Note: the PDK is modified. The flow below ran on ASAP7 with modified .lib files, in which the cells' delays, pin capacitances and power were randomly rescaled. The results are therefore not those of the original ASAP7. The other PDK files (.lef, .gds, wire RC) are unchanged.

## src/rtl/word_bus_arbiter.sv

```systemverilog
// Round-robin time-slot arbiter for the shared 9-bit tagged word bus.
// Optional macro WORD_BUS_ARB_FIXED_PRIO0_EN gives source 0 absolute priority at every arbitration.
module word_bus_arbiter #(
  parameter int N_REQ    = 4,
  parameter int SLOT_TKS = 12_500_000,
  parameter int GAP_TKS  = 1
) (
  input  logic                 clk,
  input  logic                 reset_n,
  input  logic                 enable,
  input  logic [N_REQ-1:0]     req,
  input  logic [9*N_REQ-1:0]   req_word,
  output logic [N_REQ-1:0]     grant,
  output logic [N_REQ-1:0]     ack,
  output logic [8:0]           word_bus,
  output logic                 bus_valid,
  output logic                 busy
);

  localparam int PW  = $clog2(N_REQ);
  localparam int PW1 = PW + 1;
  localparam int SW  = (SLOT_TKS > 1) ? $clog2(SLOT_TKS) : 1;
  localparam int GW  = (GAP_TKS > 1) ? $clog2(GAP_TKS) : 1;

  localparam logic [PW-1:0] LAST_IDX  = PW'(N_REQ - 1);
  localparam logic [SW-1:0] SLOT_LAST = SW'(SLOT_TKS - 1);
  localparam logic [GW-1:0] GAP_LAST  = GW'(GAP_TKS - 1);

  localparam logic [1:0] ST_IDLE = 2'd0;
  localparam logic [1:0] ST_HOLD = 2'd1;
  localparam logic [1:0] ST_GAP  = 2'd2;

  logic [1:0]       state_q, state_d;
  logic [N_REQ-1:0] grant_q, grant_d;
  logic [N_REQ-1:0] ack_q, ack_d;
  logic [8:0]       word_q, word_d;
  logic             valid_q, valid_d;
  logic             busy_q, busy_d;
  logic [SW-1:0]    slot_q, slot_d;
  logic [GW-1:0]    gap_q, gap_d;
  logic [PW-1:0]    rr_ptr_q, rr_ptr_d;
  logic [PW-1:0]    winner_q, winner_d;

  logic [8:0]       word_arr [N_REQ];
  logic [N_REQ-1:0] win_onehot;
  logic [PW-1:0]    win_idx;
  logic             win_vld;
  logic [PW1-1:0]   scan;
  logic [PW-1:0]    scan_base;
  logic [PW-1:0]    rr_next;
  logic             arb;

  genvar gi;
  generate
    for (gi = 0; gi < N_REQ; gi++) begin : g_src
      assign word_arr[gi]   = req_word[9*gi +: 9];
      assign win_onehot[gi] = (win_idx == PW'(gi));
    end
  endgenerate

`ifdef WORD_BUS_ARB_FIXED_PRIO0_EN
  // Sources 1..N_REQ-1 rotate; source 0 overrides whatever the rotation picked.
  always_comb begin
    win_idx   = '0;
    win_vld   = 1'b0;
    scan      = '0;
    scan_base = (rr_ptr_q == '0) ? PW'(1) : rr_ptr_q;
    for (int k = 0; k < N_REQ - 1; k++) begin
      scan = {1'b0, scan_base} + PW1'(k);
      if (scan > {1'b0, LAST_IDX}) scan = scan - PW1'(N_REQ - 1);
      if (!win_vld && req[scan[PW-1:0]]) begin
        win_vld = 1'b1;
        win_idx = scan[PW-1:0];
      end
    end
    if (req[0]) begin
      win_vld = 1'b1;
      win_idx = '0;
    end
  end

  always_comb begin
    if (winner_q == '0)            rr_next = rr_ptr_q;
    else if (winner_q == LAST_IDX) rr_next = PW'(1);
    else                           rr_next = winner_q + PW'(1);
  end
`else
  always_comb begin
    win_idx   = '0;
    win_vld   = 1'b0;
    scan      = '0;
    scan_base = rr_ptr_q;
    for (int k = 0; k < N_REQ; k++) begin
      scan = {1'b0, scan_base} + PW1'(k);
      if (scan > {1'b0, LAST_IDX}) scan = scan - PW1'(N_REQ);
      if (!win_vld && req[scan[PW-1:0]]) begin
        win_vld = 1'b1;
        win_idx = scan[PW-1:0];
      end
    end
  end

  always_comb begin
    if (winner_q == LAST_IDX) rr_next = '0;
    else                      rr_next = winner_q + PW'(1);
  end
`endif

  always_comb begin
    state_d  = state_q;
    grant_d  = grant_q;
    ack_d    = '0;
    word_d   = word_q;
    valid_d  = valid_q;
    slot_d   = slot_q;
    gap_d    = gap_q;
    rr_ptr_d = rr_ptr_q;
    winner_d = winner_q;
    arb      = 1'b0;
    case (state_q)
      ST_IDLE: arb = 1'b1;
      ST_HOLD: begin
        if (slot_q == SLOT_LAST) begin
          ack_d    = grant_q;
          grant_d  = '0;
          valid_d  = 1'b0;
          word_d   = '0;
          rr_ptr_d = rr_next;
          gap_d    = '0;
          state_d  = ST_GAP;
        end else begin
          slot_d = slot_q + SW'(1);
        end
      end
      ST_GAP: begin
        if (gap_q == GAP_LAST) arb = 1'b1;
        else                   gap_d = gap_q + GW'(1);
      end
      default: state_d = ST_IDLE;
    endcase
    // The arbitration path overrides the per-state defaults above.
    if (arb) begin
      if (enable && win_vld) begin
        grant_d  = win_onehot;
        word_d   = word_arr[win_idx];
        valid_d  = 1'b1;
        slot_d   = '0;
        winner_d = win_idx;
        state_d  = ST_HOLD;
      end else begin
        state_d = ST_IDLE;
      end
    end
    busy_d = (state_d != ST_IDLE);
  end

  always_ff @(posedge clk or negedge reset_n) begin
    if (!reset_n) begin
      state_q  <= ST_IDLE;
      grant_q  <= '0;
      ack_q    <= '0;
      word_q   <= '0;
      valid_q  <= 1'b0;
      busy_q   <= 1'b0;
      slot_q   <= '0;
      gap_q    <= '0;
      rr_ptr_q <= '0;
      winner_q <= '0;
    end else begin
      state_q  <= state_d;
      grant_q  <= grant_d;
      ack_q    <= ack_d;
      word_q   <= word_d;
      valid_q  <= valid_d;
      busy_q   <= busy_d;
      slot_q   <= slot_d;
      gap_q    <= gap_d;
      rr_ptr_q <= rr_ptr_d;
      winner_q <= winner_d;
    end
  end

  assign grant     = grant_q;
  assign ack       = ack_q;
  assign word_bus  = word_q;
  assign bus_valid = valid_q;
  assign busy      = busy_q;

endmodule
```

## config.mk

```make
export PLATFORM = asap7
export DESIGN_NAME = word_bus_arbiter
export DESIGN_NICKNAME = d
export VERILOG_FILES = /design/src/rtl/word_bus_arbiter.sv
export SDC_FILE = /design/constraint.sdc
export NUM_CORES = 1
export LEC_CHECK = 0
export BUFFER_PORTS_ARGS = -buffer_cell BUFx2_ASAP7_75t_R
export CORE_ASPECT_RATIO = 0.9
export CORE_UTILIZATION = 55
export CORNER = WC
export CTS_BUF_LIST = BUFx4_ASAP7_75t_R BUFx8_ASAP7_75t_R BUFx16f_ASAP7_75t_R
export CTS_CLUSTER_SIZE = 25
export DETAILED_ROUTE_END_ITERATION = 6
export PLACE_DENSITY = 0.8
export SLEW_MARGIN = 15
export SYNTH_ARGS = -nofsm -noshare
export SYNTH_HDL_FRONTEND = slang
export SYNTH_SLANG_ARGS = --single-unit
export WC_NLDM_LIB_FILES = /design/modified/asap7sc7p5t_AO_RVT_SS_nldm_211120.lib /design/modified/asap7sc7p5t_INVBUF_RVT_SS_nldm_220122.lib /design/modified/asap7sc7p5t_OA_RVT_SS_nldm_211120.lib /design/modified/asap7sc7p5t_SIMPLE_RVT_SS_nldm_211120.lib /design/modified/asap7sc7p5t_SEQ_RVT_SS_nldm_220123.lib
```

## constraint.sdc

```tcl
# times in ps, capacitances in fF
create_clock -name clk -period 410 [get_ports clk]
set_clock_uncertainty 15 [all_clocks]
set_input_delay 82 -clock clk [delete_from_list [all_inputs] [get_ports clk]]
set_output_delay 82 -clock clk [all_outputs]
set_load 3 [all_outputs]
```

## asap7_excerpts/config.mk

```make
# Some lines of asap7/config.mk
# The design's config.mk overrides what is set with ?=.
export DONT_USE_CELLS          = *x1p*_ASAP7* *xp*_ASAP7*
export DONT_USE_CELLS          += SDF* ICG*
export IO_PLACER_H             ?= M4
export IO_PLACER_V             ?= M5
export PLACE_DENSITY ?= 0.60
export MIN_ROUTING_LAYER       ?= M2
export MIN_CLK_ROUTING_LAYER   ?= M4
export MAX_ROUTING_LAYER       ?= M7
```

## asap7_excerpts/tech.lef

```lef
# Some lines of asap7/lef/asap7_tech_1x_201209.lef
LAYER M2
  TYPE ROUTING ;
  DIRECTION HORIZONTAL ;
  WIDTH 0.018 ;
  PITCH 0.045 0.036 ;
END M2
LAYER M3
  TYPE ROUTING ;
  DIRECTION VERTICAL ;
  PITCH 0.036 ;
  WIDTH 0.018 ;
END M3
LAYER M4
  TYPE ROUTING ;
  DIRECTION HORIZONTAL ;
  PITCH 0.048 ;
  WIDTH 0.024 ;
END M4
LAYER M5
  TYPE ROUTING ;
  DIRECTION VERTICAL ;
  PITCH 0.048 ;
  WIDTH 0.024 ;
END M5
LAYER M6
  TYPE ROUTING ;
  DIRECTION HORIZONTAL ;
  PITCH 0.064 ;
  WIDTH 0.032 ;
END M6
LAYER M7
  TYPE ROUTING ;
  DIRECTION VERTICAL ;
  PITCH 0.064 ;
  WIDTH 0.032 ;
  TYPE ROUTING ;
  DIRECTION VERTICAL ;
END M7
# Some lines of asap7/lef/asap7sc7p5t_28_R_1x_220121a.lef
SITE asap7sc7p5t
  CLASS CORE ;
  SIZE 0.054 BY 0.270 ;
END asap7sc7p5t
```

## asap7_excerpts/setRC.tcl

```tcl
# Some lines of asap7/setRC.tcl
# kohm/um and fF/um, for estimates until the routed wires are extracted.
set_layer_rc -layer M2 -resistance 4.62311E-02 -capacitance 1.84542E-01
set_layer_rc -layer M3 -resistance 3.63251E-02 -capacitance 1.53955E-01
set_layer_rc -layer M4 -resistance 2.03083E-02 -capacitance 1.89434E-01
set_layer_rc -layer M5 -resistance 1.93005E-02 -capacitance 1.71593E-01
set_layer_rc -layer M6 -resistance 1.18619E-02 -capacitance 1.76146E-01
set_layer_rc -layer M7 -resistance 1.25311E-02 -capacitance 1.47030E-01
set_wire_rc -signal -resistance 3.23151E-02 -capacitance 1.73323E-01
set_wire_rc -clock -resistance 5.13971E-02 -capacitance 1.44549E-01
```

## asap7_excerpts/modified/cells.lib

```liberty
/* modified .lib: these are not the original PDK's values */
/* An excerpt, not the whole library; the values are the modified ones that the flow read. It holds,
   for a selection of cell families, the type with the most total area after synthesis of run 1.
   Some cells of the worst setup path after synthesis of run 1 are included. Delay tables are given
   for some arcs of that path, cut to the rows and columns near its slews and loads. Where several
   tables fit an arc's edges, the slowest sets its delay; tables that set no delay on this path are
   left out. The other tables are samples, cut to their first index points. All files have the units
   and conditions of the first. Everything else is left out. */
/* /design/modified/asap7sc7p5t_AO_RVT_SS_nldm_211120.lib (modified) */
library (asap7sc7p5t_AO_RVT_SS_nldm_211120) {
  delay_model : table_lookup;
  capacitive_load_unit (1,ff);
  leakage_power_unit : "1pW";
  time_unit : "1ps";
  voltage_unit : "1V";
  nom_voltage : 0.63;
  lu_table_template (delay_template_7x7_x1) {
    variable_1 : input_net_transition;
    variable_2 : total_output_net_capacitance;
  }
  power_lut_template (power_template_7x7_x1) {
    variable_1 : input_transition_time;
    variable_2 : total_output_net_capacitance;
  }
  cell (AO221x1_ASAP7_75t_R) {
    area : 0.1458;
    leakage_power () {
      value : 1164.49;
    }
    pin (Y) {
      direction : output;
      function : "(A1 * A2) + (B1 * B2) + (C)";
      timing () {
        related_pin : "A1";
        timing_sense : positive_unate;
        timing_type : combinational;
        cell_rise (delay_template_7x7_x1) {
          index_1 ("5, 10");
          index_2 ("0.72, 1.44");
          values ( \
            "32.2685, 37.3294", \
            "33.5304, 38.6025" \
          );
        }
      }
      internal_power () {
        related_pin : "C";
        when : "(!A1 * !A2 * !B1 * !B2)";
        rise_power (power_template_7x7_x1) {
          index_1 ("5, 10, 20");
          index_2 ("0.72, 1.44");
          values ( \
            "0.114964, 0.118931", \
            "0.113138, 0.117204", \
            "0.108917, 0.112332" \
          );
        }
      }
    }
    pin (A1) {
      direction : input;
      capacitance : 0.5071;
      rise_capacitance : 0.50381;
      fall_capacitance : 0.5071;
    }
    pin (A2) {
      direction : input;
      capacitance : 0.469415;
      rise_capacitance : 0.46836;
      fall_capacitance : 0.469415;
    }
    pin (B1) {
      direction : input;
      capacitance : 0.561041;
      rise_capacitance : 0.560912;
      fall_capacitance : 0.561041;
    }
    pin (B2) {
      direction : input;
      capacitance : 0.523231;
      rise_capacitance : 0.523231;
      fall_capacitance : 0.518485;
    }
    pin (C) {
      direction : input;
      capacitance : 0.519558;
      rise_capacitance : 0.514698;
      fall_capacitance : 0.519558;
    }
  }
}
/* /design/modified/asap7sc7p5t_INVBUF_RVT_SS_nldm_220122.lib (modified) */
library (asap7sc7p5t_INVBUF_RVT_SS_nldm_211120) {
  lu_table_template (delay_template_7x7_x1) {
    variable_1 : input_net_transition;
    variable_2 : total_output_net_capacitance;
  }
  cell (BUFx2_ASAP7_75t_R) {
    area : 0.0729;
    leakage_power () {
      value : 1753.89;
    }
    pin (Y) {
      direction : output;
      function : "A";
      timing () {
        related_pin : "A";
        timing_sense : positive_unate;
        timing_type : combinational;
        cell_fall (delay_template_7x7_x1) {
          index_1 ("20, 40, 80");
          index_2 ("1.44, 2.88, 5.76");
          values ( \
            "19.775, 22.5642, 27.3043", \
            "23.9935, 26.7873, 31.5086", \
            "30.6517, 33.6306, 38.5336" \
          );
        }
      }
    }
    pin (A) {
      direction : input;
      capacitance : 0.521695;
      rise_capacitance : 0.521695;
      fall_capacitance : 0.521566;
    }
  }
  cell (INVx1_ASAP7_75t_R) {
    area : 0.04374;
    leakage_power () {
      value : 806.16;
    }
    pin (Y) {
      direction : output;
      function : "!A";
      timing () {
        related_pin : "A";
        timing_sense : negative_unate;
        timing_type : combinational;
        cell_rise (delay_template_7x7_x1) {
          index_1 ("5, 10, 20");
          index_2 ("0.72, 1.44");
          values ( \
            "6.2597, 9.21268", \
            "7.37447, 10.3478", \
            "9.5823, 12.6181" \
          );
        }
      }
    }
    pin (A) {
      direction : input;
      capacitance : 0.833423;
      rise_capacitance : 0.833423;
      fall_capacitance : 0.832481;
    }
  }
}
/* /design/modified/asap7sc7p5t_OA_RVT_SS_nldm_211120.lib (modified) */
library (asap7sc7p5t_OA_RVT_SS_nldm_211120) {
  lu_table_template (delay_template_7x7_x1) {
    variable_1 : input_net_transition;
    variable_2 : total_output_net_capacitance;
  }
  cell (OA211x2_ASAP7_75t_R) {
    area : 0.11664;
    leakage_power () {
      value : 1503.96;
    }
    pin (Y) {
      direction : output;
      function : "(A1 * B * C) + (A2 * B * C)";
      timing () {
        related_pin : "A1";
        timing_sense : positive_unate;
        timing_type : combinational;
        cell_rise (delay_template_7x7_x1) {
          index_1 ("5, 10, 20");
          index_2 ("1.44, 2.88, 5.76");
          values ( \
            "21.187, 24.8407, 30.9567", \
            "21.964, 25.6087, 31.7322", \
            "23.6223, 27.2777, 33.3904" \
          );
        }
      }
    }
    pin (A1) {
      direction : input;
      capacitance : 0.488719;
      rise_capacitance : 0.486058;
      fall_capacitance : 0.488719;
    }
    pin (A2) {
      direction : input;
      capacitance : 0.519915;
      rise_capacitance : 0.519915;
      fall_capacitance : 0.519429;
    }
    pin (B) {
      direction : input;
      capacitance : 0.394137;
      rise_capacitance : 0.394137;
      fall_capacitance : 0.38873;
    }
    pin (C) {
      direction : input;
      capacitance : 0.405168;
      rise_capacitance : 0.405168;
      fall_capacitance : 0.397731;
    }
  }
}
/* /design/modified/asap7sc7p5t_SIMPLE_RVT_SS_nldm_211120.lib (modified) */
library (asap7sc7p5t_SIMPLE_RVT_SS_nldm_211120) {
  lu_table_template (delay_template_7x7_x1) {
    variable_1 : input_net_transition;
    variable_2 : total_output_net_capacitance;
  }
  power_lut_template (power_template_7x7_x1) {
    variable_1 : input_transition_time;
    variable_2 : total_output_net_capacitance;
  }
  cell (AND2x2_ASAP7_75t_R) {
    area : 0.08748;
    leakage_power () {
      value : 1287.32;
    }
    pin (Y) {
      direction : output;
      function : "(A * B)";
      timing () {
        related_pin : "B";
        timing_sense : positive_unate;
        timing_type : combinational;
        cell_rise (delay_template_7x7_x1) {
          index_1 ("5, 10");
          index_2 ("1.44, 2.88, 5.76");
          values ( \
            "18.4781, 22.2297, 28.8379", \
            "19.5639, 23.314, 29.901" \
          );
        }
      }
      internal_power () {
        related_pin : "B";
        rise_power (power_template_7x7_x1) {
          index_1 ("5, 10");
          index_2 ("1.44, 2.88, 5.76");
          values ( \
            "0.195776, 0.204306, 0.211882", \
            "0.193381, 0.201347, 0.20913" \
          );
        }
      }
    }
    pin (A) {
      direction : input;
      capacitance : 0.429596;
      rise_capacitance : 0.429596;
      fall_capacitance : 0.419668;
    }
    pin (B) {
      direction : input;
      capacitance : 0.470772;
      rise_capacitance : 0.470292;
      fall_capacitance : 0.470772;
    }
  }
  cell (NAND2x1_ASAP7_75t_R) {
    area : 0.08748;
    leakage_power () {
      value : 846.517;
    }
    pin (Y) {
      direction : output;
      function : "(!A) + (!B)";
      timing () {
        related_pin : "A";
        timing_sense : negative_unate;
        timing_type : combinational;
        cell_rise (delay_template_7x7_x1) {
          index_1 ("5, 10, 20");
          index_2 ("0.72, 1.44");
          values ( \
            "9.35964, 12.3275", \
            "10.3877, 13.381", \
            "12.5998, 15.5749" \
          );
        }
      }
    }
    pin (A) {
      direction : input;
      capacitance : 1.11913;
      rise_capacitance : 1.11913;
      fall_capacitance : 1.07983;
    }
    pin (B) {
      direction : input;
      capacitance : 1.11858;
      rise_capacitance : 1.11847;
      fall_capacitance : 1.11858;
    }
  }
  cell (NOR2x1_ASAP7_75t_R) {
    area : 0.08748;
    leakage_power () {
      value : 933.246;
    }
    pin (Y) {
      direction : output;
      function : "(!A * !B)";
      timing () {
        related_pin : "A";
        timing_sense : negative_unate;
        timing_type : combinational;
        cell_rise (delay_template_7x7_x1) {
          index_1 ("5, 10");
          index_2 ("0.72, 1.44, 2.88");
          values ( \
            "14.2236, 18.9667, 28.3494", \
            "15.8883, 20.6666, 30.0879" \
          );
        }
      }
    }
    pin (A) {
      direction : input;
      capacitance : 1.34449;
      rise_capacitance : 1.30572;
      fall_capacitance : 1.34449;
    }
    pin (B) {
      direction : input;
      capacitance : 1.36659;
      rise_capacitance : 1.36659;
      fall_capacitance : 1.36412;
    }
  }
  cell (OR3x1_ASAP7_75t_R) {
    area : 0.08748;
    leakage_power () {
      value : 709.027;
    }
    pin (Y) {
      direction : output;
      function : "(A) + (B) + (C)";
    }
    pin (A) {
      direction : input;
      capacitance : 0.52172;
      rise_capacitance : 0.52172;
      fall_capacitance : 0.521017;
    }
    pin (B) {
      direction : input;
      capacitance : 0.485358;
      rise_capacitance : 0.479094;
      fall_capacitance : 0.485358;
    }
    pin (C) {
      direction : input;
      capacitance : 0.485853;
      rise_capacitance : 0.477365;
      fall_capacitance : 0.485853;
    }
  }
  cell (OR4x1_ASAP7_75t_R) {
    area : 0.10206;
    pin (Y) {
      direction : output;
      function : "(A) + (B) + (C) + (D)";
      timing () {
        related_pin : "D";
        timing_sense : positive_unate;
        timing_type : combinational;
        cell_fall (delay_template_7x7_x1) {
          index_1 ("20, 40");
          index_2 ("0.72, 1.44, 2.88");
          values ( \
            "51.9433, 57.4399, 66.2227", \
            "54.7159, 60.2189, 68.9947" \
          );
        }
      }
    }
    pin (A) {
      direction : input;
      capacitance : 0.526289;
      rise_capacitance : 0.526289;
      fall_capacitance : 0.523612;
    }
    pin (B) {
      direction : input;
      capacitance : 0.484386;
      rise_capacitance : 0.478307;
      fall_capacitance : 0.484386;
    }
    pin (C) {
      direction : input;
      capacitance : 0.48056;
      rise_capacitance : 0.47305;
      fall_capacitance : 0.48056;
    }
    pin (D) {
      direction : input;
      capacitance : 0.498699;
      rise_capacitance : 0.489526;
      fall_capacitance : 0.498699;
    }
  }
  cell (OR5x1_ASAP7_75t_R) {
    area : 0.11664;
    pin (Y) {
      direction : output;
      function : "(A) + (B) + (C) + (D) + (E)";
      timing () {
        related_pin : "E";
        timing_sense : positive_unate;
        timing_type : combinational;
        cell_fall (delay_template_7x7_x1) {
          index_1 ("10, 20, 40");
          index_2 ("2.88, 5.76");
          values ( \
            "78.3826, 94.0827", \
            "80.0147, 95.7365", \
            "82.7197, 98.4222" \
          );
        }
      }
    }
    pin (A) {
      direction : input;
      capacitance : 0.458905;
      rise_capacitance : 0.458905;
      fall_capacitance : 0.456927;
    }
    pin (B) {
      direction : input;
      capacitance : 0.413002;
      rise_capacitance : 0.407078;
      fall_capacitance : 0.413002;
    }
    pin (C) {
      direction : input;
      capacitance : 0.411534;
      rise_capacitance : 0.403822;
      fall_capacitance : 0.411534;
    }
    pin (D) {
      direction : input;
      capacitance : 0.41275;
      rise_capacitance : 0.403666;
      fall_capacitance : 0.41275;
    }
    pin (E) {
      direction : input;
      capacitance : 0.448086;
      rise_capacitance : 0.438063;
      fall_capacitance : 0.448086;
    }
  }
  cell (TIEHIx1_ASAP7_75t_R) {
    area : 0.04374;
    leakage_power () {
      value : 0.936672;
    }
    pin (H) {
      direction : output;
      function : "1";
    }
  }
  cell (XOR2x2_ASAP7_75t_R) {
    area : 0.16038;
    leakage_power () {
      value : 3554.85;
    }
    pin (Y) {
      direction : output;
      function : "(A * !B) + (!A * B)";
      timing () {
        related_pin : "B";
        timing_sense : negative_unate;
        timing_type : combinational;
        when : "A";
        cell_rise (delay_template_7x7_x1) {
          index_1 ("20, 40, 80");
          index_2 ("1.44, 2.88");
          values ( \
            "31.975, 35.5649", \
            "35.96, 39.5399", \
            "41.9028, 45.4738" \
          );
        }
      }
    }
    pin (A) {
      direction : input;
      capacitance : 0.965871;
      rise_capacitance : 0.893198;
      fall_capacitance : 0.965871;
    }
    pin (B) {
      direction : input;
      capacitance : 1.02732;
      rise_capacitance : 1.02732;
      fall_capacitance : 1.01819;
    }
  }
}
/* /design/modified/asap7sc7p5t_SEQ_RVT_SS_nldm_220123.lib (modified) */
library (asap7sc7p5t_SEQ_RVT_SS_nldm_220123) {
  lu_table_template (delay_template_7x7) {
    variable_1 : input_net_transition;
    variable_2 : total_output_net_capacitance;
  }
  power_lut_template (passive_power_template_7x1) {
    variable_1 : input_transition_time;
  }
  cell (DFFASRHQNx1_ASAP7_75t_R) {
    area : 0.37908;
    leakage_power () {
      value : 3323.64;
    }
    pin (QN) {
      direction : output;
      function : "IQN";
      timing () {
        related_pin : "CLK";
        timing_sense : non_unate;
        timing_type : rising_edge;
        cell_fall (delay_template_7x7) {
          index_1 ("5, 10, 20");
          index_2 ("2.88, 5.76");
          values ( \
            "58.1806, 69.6886", \
            "59.22, 70.7202", \
            "61.2825, 72.7877" \
          );
        }
      }
    }
    pin (CLK) {
      direction : input;
      capacitance : 0.442662;
      rise_capacitance : 0.442662;
      fall_capacitance : 0.442064;
      internal_power () {
        when : "(!D * !RESETN * !SETN * !QN)";
        rise_power (passive_power_template_7x1) {
          index_1 ("5, 10, 20");
          values ( \
            "0.258967, 0.257049, 0.254011" \
          );
        }
      }
    }
    pin (D) {
      direction : input;
      capacitance : 0.538367;
      rise_capacitance : 0.538367;
      fall_capacitance : 0.532127;
    }
    pin (RESETN) {
      direction : input;
      capacitance : 0.718106;
      rise_capacitance : 0.718106;
      fall_capacitance : 0.715087;
    }
    pin (SETN) {
      direction : input;
      capacitance : 1.04694;
      rise_capacitance : 1.04694;
      fall_capacitance : 1.04642;
    }
    ff (IQN,IQNN) {
      clear : "!SETN";
      clocked_on : "CLK";
      next_state : "!D";
      preset : "!RESETN";
    }
  }
}
```

(results with the modified .lib)
# Word-level counts from Yosys, hierarchy flattened
# Cells that the tools add are included.
# word_totals
out_inout_bits	19
latchBits	0
mem_bits_rw	0
memories	0
wordCells	104
mem_bits_ro	0
reg_bits	50
inputBits	43
# classes
add_sub_neg	10
bitwise	1
mux	51
n_reduce_logical	15
mul	0
order_cmp	9
shifts	0
eq_ne	8
div_mod_pow	0
# op_table
operator	n
$mux 24	4
$mux 9	6
$add 24x1->24 const B	1
$eq 24x24->1 const B	1
$mux 4	6
$mux 2	11
$bmux 9 s2	1
$mux 1	16
$lt 2x3->1 const B	4
$gt 3x2->1 const B	3
$bmux 1 s2	4
$eq 2x2->1 const B	4
$sub 2x1->2 const B	4
$add 2x2->3 const B	2
$reduce_and 2->1	3
$eq 2x1->1 const B	2
$logic_and 1x1->1	4
$logic_not 2->1	2
$pmux 1 s2	2
$pmux 2 s2	1
$reduce_bool 2->1	2
$add 2x1->3 const B	1
$ge 3x3->1 const B	1
$logic_not 1->1	3
6 further kinds	6

# Depth between registers and ports, before layout
# Gate-level depths: netlist of run 1.
# logic_depth
ltp_word	20
depth_mapped	8
ltp_nobuf	7

# Least setup slack after synthesis of run 1
# OpenSTA, ideal clock, no wires.
# synth_timing
path_type	register -> register
start	reg slot_q[1]
end	reg slot_q[15]
t_arrival_ps	341.6
required_ps	376.8
period_less_slack_ps	374.8
setup_slack_ps	35.2
setup_time_ps	18.2
path_buffers	1
path_stages_with_launch	7
path_cell_list	DFFASRHQNx1 -> OR5x1 -> OR5x1 -> BUFx2 -> OR4x1 -> XOR2x2 -> AND2x2
# synth_via
elab_chain_cells	5
elab_cells_between_ends	6
cone_classes	add/sub (1); eq/ne (1); mux (4)
# synth_rtl
element	line	text
start: declaration	39	logic [SW-1:0] slot_q, slot_d;
start signal: assignment	176	slot_q <= slot_d;
$add 24x1->24 / $eq 24x24->1 (equally long branches)	132, 123	
$mux 24 (*)	123	if (slot_q == SLOT_LAST) begin
$mux 24 (*)	120	case (state_q)
$mux 24	143	if (enable && win_vld) begin
$mux 24 (*)	142	if (arb) begin
named net slot_d[15]	39	
# Mark *: on every way through the listed nets, which the timed path passes. The rest lies on a longest branch.
# A chain may end at the register's enable or synchronous reset.

# Worst setup path in the final report of run 1
# layout_timing
start	reg slot_q[1]
end	reg slot_q[19]
# Same word-level chain as after synthesis.

# The excerpt's cells in the synthesized netlist of run 1
# synth_cell_usage
cell	n	total_area_um2
DFFASRHQNx1	49	18.575
AO221x1	21	3.062
AND2x2	34	2.974
OA211x2	15	1.750
XOR2x2	9	1.443
INVx1	29	1.268
BUFx2	15	1.094
NAND2x1	12	1.050
OR3x1	12	1.050
NOR2x1	9	0.787
OR4x1	7	0.714
OR5x1	4	0.467
TIEHIx1	1	0.044
types not in the excerpt (17)	61	6.794
total	278	41.072

# Worst setup path after synthesis of run 1, arc by arc
# OpenSTA, ideal clock, no wires.
# synth_path_start
path_type	register -> register
launch_clk_at_ps	0.0
# synth_arcs
cell	arc	edges	in_slew_ps	load_fF	arc_delay_ps
DFFASRHQNx1	CLK -> QN	rise -> fall	0.0	3.16	58.2
OR5x1	E -> Y	fall -> fall	35.1	2.97	82.5
OR5x1	C -> Y	fall -> fall	43.2	1.47	70.8
BUFx2	A -> Y	fall -> fall	30.1	5.48	29.0
OR4x1	D -> Y	fall -> fall	20.6	1.02	54.3
XOR2x2	B -> Y	fall -> rise	22.3	0.47	30.0
AND2x2	B -> Y	rise -> rise	8.1	0.54	16.8
# synth_path_end
t_arrival_ps	341.6
required_ps	376.8
setup_slack_ps	35.2

(results with the modified .lib)
==> insert_results.sql, run 1 <==
INSERT INTO impl_metrics (metric_group, metric, value, unit) VALUES
('placed_design', 'dp_cells', '442', ''),
('logic_synthesis', 'synth_top_cell_area_share', '0.4523', ''),
('die', 'die_y', '10.20', 'microns'),
('clock_network', 'clkSlewWorstSetupHoldPaths', '26', 'ps'),
('logic_synthesis', 'synth_area', '41.07', 'sq um'),
('pwr', 'power.density', '3608', 'mW/mm^2'),
('route', 'detail_route.iter0.violations', '120', ''),
('logic_synthesis', 'ys_types', '30', ''),
('clock_network', 'clock_tree.htree_level_count', '2', ''),
('clock_network', 'cts_root_buf', 'BUFx4_ASAP7_75t_R', ''),
('clock_network', 'cts_inserted_buffers', '5', ''),
('sta', 'final_max_slew_viol_count', '0', ''),
('job', 'maximum_capacitance_violations', '0', ''),
('pwr', 'cellLeakagePower', '433.2', 'nW'),
('route', 'drc', '0', ''),
('sta', 'worstMarginPinSlew', '208.1', 'ps'),
('clock_network', 'cts_tree', 'built', ''),
('sta', 'finalCritPeriodShare', '0.9234', ''),
('setup_path', 'timing.reg2reg.worst_path_depth', '6', ''),
('sta', 'hold_viol', '0', ''),
('die', 'initial_utilization', '0.5589', ''),
('logic_synthesis', 'synthTopCellsByArea', 'DFFASRHQNx1_ASAP7_75t_R (45%), AO221x1_ASAP7_75t_R (7.5%), AND2x2_ASAP7_75t_R (7.2%), OA211x2_ASAP7_75t_R (4.3%), AO32x1_ASAP7_75t_R (3.7%)', ''),
('setup_path', 'critical_path.reg2reg.endpoint', 'slot_q[19]', ''),
('clock_network', 'postCtsResizedCells', '0', ''),
('global_route', 'grt_pass1_wl', '1.322', 'mm'),
('route', 'postRouteWirelength', '826', 'microns'),
('setup_path', 'maximum_net_fanout_on_the_critical_path', '11', ''),
('min_path', 'hold_path_end', 'ack[2]', ''),
('route', 'route.detailed.vias_per_inst', '7.111', ''),
('die', 'full_die_area', '113.3', 'sq um'),
('global_route', 'grt_pass1_vias', '2900', ''),
('sta', 'layout_min_cycle_time', '378.6', 'ps'),
('clock_network', 'post_cts_hold_buffer_count', '0', ''),
('outcome', 'result_of_the_run', 'finished clean', ''),
('logic_synthesis', 'synth_largest_area_cell', 'DFFASRHQNx1_ASAP7_75t_R', ''),
('global_route', 'grt_overflow', '0', ''),
('die', 'die_x', '11.11', 'microns'),
('route', 'detailroute.via_count', '3200', ''),
('logic_synthesis', 'synth_ff_type', 'DFFASRHQNx1_ASAP7_75t_R', ''),
('setup_path', 'critical_path.max_stage_delay', '70', 'ps'),
('setup_path', 'cp_data_required_time', '426', 'ps'),
('setup_path', 'slowest_stage', 'OR5x1_ASAP7_75t_R', ''),
('placed_design', 'port-buffer-count', '61', ''),
('min_path', 'hp-class', 'flip-flop to flip-flop', ''),
('die', 'floorplan.io_pins', '62', ''),
('setup_path', 'arrival', '395', 'ps'),
('setup_path', 'critPathLaunchType', 'flip-flop', ''),
('setup_path', 'timing.critical_path.cells', 'OR5x1 > OR5x1 > BUFx2 > OR4x1 > XOR2x2 > AND2x2', ''),
('logic_synthesis', 'postSynth.asyncResetShare', '1.000', ''),
('setup_path', 'setup.worst_path.start', 'slot_q[1]', ''),
('setup_path', 'worst-r2r-setup-slack', '31', 'ps'),
('clock_network', 'clkLatencyLatePin', '49', 'ps'),
('logic_synthesis', 'yosys.cell_count.top_type', 'DFFASRHQNx1_ASAP7_75t_R', ''),
('logic_synthesis', 'synth_seq_area_share', '0.4523', ''),
('clock_network', 'cts_max_path_bufs', '2', ''),
('die', 'design.core.area', '73.48', 'sq um'),
('placed_design', 'hpwl', '612.2', 'microns'),
('route', 'route.antenna.remaining_nets', '0', ''),
('setup_path', 'crit_path_end_kind', 'flip-flop', ''),
('global_route', 'gr-usage-all-layers', '0.09066', ''),
('sta', 'rsz_0062_raised_after_global_routing', 'false', ''),
('setup_path', 'timing.critical_path.mode_cell', 'OR5x1_ASAP7_75t_R', ''),
('sta', 'sum_of_negative_setup_slack', '0', 'ps'),
('die', 'rows', '30', ''),
('placed_design', 'preCtsSetupSlack', '38.28', 'ps'),
('layout', 'antenna-diode-count', '0', ''),
('layout', 'nets', '432', ''),
('global_route', 'grt_start_max_net_pins', '50', ''),
('logic_synthesis', 'mapped_avg_cell_area', '0.1477', 'sq um'),
('sta', 'upper_clock_frequency_limit', '2641', 'MHz'),
('layout', 'fillers', '383', '');
==> cell type report <==
class,count,area [sq um],area share
multi-input combinational,183,20.03,0.4031
tap,60,1.750,0.03520
inverter,30,1.327,0.02669
clock buffer,5,0.5103,0.01027
timing repair buffer,71,5.190,0.1044
clock inverter,3,0.1750,0.003520
sequential,49,18.57,0.3737
tie,49,2.143,0.04312
==> sequential cells by signal (all words and copies together) (netlist names) <==
register and count:
winner_q 2, word_bus 9, rr_ptr_q 2, busy 1, bus_valid 1, slot_q 24, grant 4, state_q 2
ack 4
==> routing by layer <==
layer	global-route usage	routed length, microns	vias to the layer above
M6	0	0	0
M4	0.02432	108	41
M5	0.02724	31	0
M2	0.2176	301	1733
M7	0	0	-
M1	-	-	1173
M3	0.1744	385	253
==> worst max-delay path: cells and delay by family (launching register included) <==
| family | cells | cell delay (ps) |
|---|---|---|
| simple gates | 4 | 217 |
| xor+xnor | 1 | 31 |
| flops | 1 | 65 |
| buf+inv | 1 | 31 |
==> layout by cell type (no fill, tap or decap) <==
cell type / Yosys / layout
AND2x2_ASAP7_75t_R: 34 / 34
AND4x1_ASAP7_75t_R: 1 / 1
AO221x1_ASAP7_75t_R: 21 / 21
NAND2x1_ASAP7_75t_R: 12 / 12
AND5x1_ASAP7_75t_R: 2 / 2
AO21x1_ASAP7_75t_R: 7 / 7
NOR2x1_ASAP7_75t_R: 9 / 9
INVx1_ASAP7_75t_R: 29 / 31
OR5x1_ASAP7_75t_R: 4 / 4
INVx2_ASAP7_75t_R: 1 / 1
OA211x2_ASAP7_75t_R: 15 / 15
NAND3x1_ASAP7_75t_R: 1 / 1
XOR2x2_ASAP7_75t_R: 9 / 9
AND3x1_ASAP7_75t_R: 9 / 9
DFFASRHQNx1_ASAP7_75t_R: 49 / 49
NOR2x2_ASAP7_75t_R: 1 / 1
OA21x2_ASAP7_75t_R: 1 / 1
TIEHIx1_ASAP7_75t_R: 1 / 49
AO32x1_ASAP7_75t_R: 13 / 13
AO22x1_ASAP7_75t_R: 1 / 1
BUFx3_ASAP7_75t_R: 0 / 1
XNOR2x2_ASAP7_75t_R: 4 / 4
NOR3x1_ASAP7_75t_R: 1 / 1
BUFx4_ASAP7_75t_R: 0 / 5
INVx4_ASAP7_75t_R: 0 / 1
OR4x1_ASAP7_75t_R: 7 / 7
AOI21x1_ASAP7_75t_R: 1 / 1
AND3x2_ASAP7_75t_R: 1 / 1
AO31x2_ASAP7_75t_R: 1 / 1
OR2x2_ASAP7_75t_R: 6 / 6
OAI21x1_ASAP7_75t_R: 10 / 10
OR3x1_ASAP7_75t_R: 12 / 12
BUFx2_ASAP7_75t_R: 15 / 70
==> kinds of logic after synthesis <==
group           Yosys count  synth area share
flops                    49            0.4523
compound gates           70            0.2116
other cells               1          0.001065
buf+inv                  45           0.05893
xor+xnor                 13           0.05076
simple gates            100            0.2254
==> power breakdown <==
group	internal, mW	switching [mW]
clock network	0.0366	0.0357
logic	0.0146	0.0119
registers	0.0800	0
total	0.131	0.0476
==> worst max-delay path by stage <==
stage | to | slack, ps | depth (start not counted)
floorplan | slot_q[15] | 35 | 6
global placement | slot_q[19] | 40 | 6
detailed placement | slot_q[19] | 38 | 6
CTS | slot_q[19] | 33 | 6
global route | slot_q[19] | 20 | 6
finish | slot_q[19] | 31 | 6
==> metrics by stage <==
step	area [sq um]	hold slack [ps]	power, mW	utilization
2_1_floorplan	43.17	43.13	0.09649	-
3_3_place_gp	49.02	44.71	0.1084	0.6671
3_5_place_dp	49.02	45.43	0.1086	0.6671
4_1_cts	49.70	44.63	0.1798	0.6764
5_1_grt	49.70	45.63	0.1838	0.6764
6_report	49.70	44.08	0.1794	0.6764
Note: power is estimated with default switching activity, not from simulation.
==> run 2, diff against run 1 <==
--- a/config.mk
+++ b/config.mk
@@ -9,7 +9,6 @@
 export CORE_ASPECT_RATIO = 0.9
 export CORE_UTILIZATION = 55
 export CORNER = WC
-export CTS_BUF_LIST = BUFx4_ASAP7_75t_R BUFx8_ASAP7_75t_R BUFx16f_ASAP7_75t_R
 export CTS_CLUSTER_SIZE = 25
 export DETAILED_ROUTE_END_ITERATION = 6
 export PLACE_DENSITY = 0.8
(results with the modified .lib)
==> run 2 against run 1 <==
Setup slack worse by 3.8 ps; maximum frequency down 0.99%; total power down 8.5%; global-route usage about the same; clock-buffer cell count unchanged; hold slack worse by 0.78 ps; via count down 0.50%; critical endpoint unchanged.
==> insert_results.sql, run 2 (synthesis gave the netlist of run 1 again) <==
INSERT INTO impl_metrics (metric_group, metric, value, unit) VALUES
('outcome', 'result_of_the_run', 'finished clean', ''),
('sta', 'sum_of_negative_setup_slack', '0', 'ps'),
('global_route', 'grt_pass1_wl', '1.325', 'mm'),
('layout', 'layout.cells.most_common_list', 'BUFx2_ASAP7_75t_R (75), DFFASRHQNx1_ASAP7_75t_R (49), TIEHIx1_ASAP7_75t_R (49)', ''),
('layout', 'drive_gt1_frac', '0.3846', ''),
('clock_network', 'cts_max_path_bufs', '2', ''),
('layout', 'nets', '432', ''),
('die', 'floorplan.io_pins', '62', ''),
('die', 'initial_utilization', '0.5589', ''),
('setup_path', 'critical_path.max_stage_delay', '70', 'ps'),
('route', 'route.antenna.remaining_nets', '0', ''),
('sta', 'setup_viol', '0', ''),
('setup_path', 'critical_path.reg2reg.endpoint', 'slot_q[19]', ''),
('die', 'die_y', '10.20', 'microns'),
('sta', 'layout_min_cycle_time', '382.4', 'ps'),
('clock_network', 'post_cts.repair.setup_buffers', '0', ''),
('clock_network', 'clkSlewWorstSetupHoldPaths', '43', 'ps'),
('setup_path', 'cp_data_required_time', '427', 'ps'),
('sta', 'hold_viol', '0', ''),
('layout', 'layout_commonest_cell', 'BUFx2_ASAP7_75t_R', ''),
('pwr', 'power.density', '3310', 'mW/mm^2'),
('setup_path', 'criticalPathCategory', 'flip-flop to flip-flop', ''),
('clock_network', 'cts_root_buf', 'BUFx2_ASAP7_75t_R', ''),
('min_path', 'hp-class', 'flip-flop to flip-flop', ''),
('layout', 'top_register', 'slot_q', ''),
('min_path', 'hold_depth', '2', ''),
('die', 'full_die_area', '113.3', 'sq um'),
('setup_path', 'critPathLaunchType', 'flip-flop', ''),
('layout', 'largest_reg_flops', '24', ''),
('min_path', 'hold_path_end', 'ack[2]', ''),
('clock_network', 'cts_tree', 'built', ''),
('setup_path', 'timing.critical_path.max_delay_family', 'simple AND/OR/NAND/NOR gates', ''),
('layout', 'multiInputGateArea', '20.03', 'sq um'),
('placed_design', 'port-buffer-count', '61', ''),
('sta', 'final_max_slew_viol_count', '0', ''),
('sta', 'finalCritPeriodShare', '0.9326', ''),
('die', 'rows', '30', ''),
('setup_path', 'cp.buffers_inverters', '1', ''),
('setup_path', 'arrival', '399', 'ps'),
('route', 'drc', '0', ''),
('route', 'post_drt_wl_per_cell', '1.836', 'microns'),
('pwr', 'vdd_ir_drop_max', '0.001459', 'V'),
('layout', 'finish.utilization', '0.6744', ''),
('die', 'design.core.area', '73.48', 'sq um'),
('sta', 'upper_clock_frequency_limit', '2615', 'MHz'),
('clock_network', 'clock_sinks', '49', ''),
('sta', 'rsz_0062_raised_after_global_routing', 'false', ''),
('layout', 'ff_latch_area', '18.57', 'sq um'),
('setup_path', 'timing.reg2reg.worst_path_depth', '6', ''),
('placed_design', 'placer_congestion', '0.5794', ''),
('placed_design', 'hpwl', '612.2', 'microns'),
('setup_path', 'worst-r2r-setup-slack', '28', 'ps'),
('clock_network', 'clkLatencyLatePin', '50', 'ps'),
('global_route', 'grt_overflow', '0', ''),
('clock_network', 'postCtsResizedCells', '0', ''),
('setup_path', 'path_depth', '6', ''),
('sta', 'relSlewSlack', '0.3567', ''),
('setup_path', 'crit_path_end_kind', 'flip-flop', ''),
('route', 'wl_m4', '110', 'microns'),
('setup_path', 'slowest_stage', 'OR5x1_ASAP7_75t_R', ''),
('route', 'first_pass_iters', '4', ''),
('route', 'detail_route.iter0.violations', '122', ''),
('clock_network', 'cts_inserted_buffers', '5', ''),
('route', 'postRouteWirelength', '826', 'microns'),
('route', 'detailroute.via_count', '3184', ''),
('sta', 'worstMarginPinSlew', '205.8', 'ps'),
('clock_network', 'post_cts_hold_buffer_count', '0', ''),
('route', 'm3_length', '389', 'microns'),
('global_route', 'grt_pass1_vias', '2897', ''),
('job', 'maximum_capacitance_violations', '0', ''),
('setup_path', 'timing.critical_path.mode_cell', 'OR5x1_ASAP7_75t_R', ''),
('route', 'route.detailed.vias_per_inst', '7.076', ''),
('global_route', 'grt_start_max_net_pins', '50', ''),
('route', 'maxUsedRoutingLayer', 'M5', ''),
('setup_path', 'maximum_net_fanout_on_the_critical_path', '11', ''),
('layout', 'syn_to_final_growth', '20.66', '%'),
('clock_network', 'clock_tree.htree_level_count', '2', ''),
('pwr', 'cellLeakagePower', '430.0', 'nW'),
('die', 'die_x', '11.11', 'microns'),
('setup_path', 'timing.rr.start', 'slot_q[1]', ''),
('setup_path', 'timing.critical_path.cells', 'OR5x1 > OR5x1 > BUFx2 > OR4x1 > XOR2x2 > AND2x2', ''),
('layout', 'fillers', '384', ''),
('global_route', 'gr-usage-all-layers', '0.09072', ''),
('route', 'm2_length', '295', 'microns'),
('min_path', 'min_from', 'grant[2]', ''),
('layout', 'antenna-diode-count', '0', '');
run 2: tightest hold or removal path, delay by kind of cell (launching register included):
family	cells	cell delay [ps]
AND/OR/NAND/NOR	1	19
flip-flops	1	47
buffers and inverters	1	9
run 2: layout make-up:
cell class | instances | area share
multi-input cells | 183 | 0.4042
flip-flops and latches | 49 | 0.3748
repair buffers | 71 | 0.1047
tie cells | 49 | 0.04325
well taps | 60 | 0.03530
inverters | 30 | 0.02677
clock buffers | 5 | 0.007355
clock inverters | 3 | 0.003530
run 2: per-layer routing:
layer | up-vias | global-route usage
M7 | - | 0
M6 | 0 | 0
M5 | 0 | 0.02840
M4 | 38 | 0.02325
M3 | 262 | 0.1744
M2 | 1711 | 0.2179
M1 | 1173 | -
run 2: per-stage QoR:
stage / setup slack [ps] / hold WS [ps] / area (sq um) / instances / total power [mW]
4_1_cts: 30.52 / 43.79 / 49.56 / 450 / 0.1643
5_1_grt: 18.30 / 44.99 / 49.56 / 450 / 0.1681
3_5_place_dp: 38.28 / 45.43 / 49.02 / 442 / 0.1086
2_1_floorplan: 35.15 / 43.13 / 43.17 / 326 / 0.09649
6_report: 27.63 / 43.30 / 49.56 / 450 / 0.1640
3_3_place_gp: 39.53 / 44.71 / 49.02 / 442 / 0.1084
run 2: how the worst max path moves through the flow:
stage	startpoint	endpoint	slack, ps
floorplan	slot_q[1]	slot_q[15]	35
global placement	slot_q[1]	slot_q[19]	40
detailed placement	slot_q[1]	slot_q[19]	38
CTS	slot_q[1]	slot_q[19]	31
global route	slot_q[1]	slot_q[19]	18
finish	slot_q[1]	slot_q[19]	28
run 2: where the power goes:
group	internal (mW)	switching, mW	leakage [nW]
logic	0.0146	0.0119	342
clock network	0.0219	0.0358	6.80
registers	0.0795	0	81.6
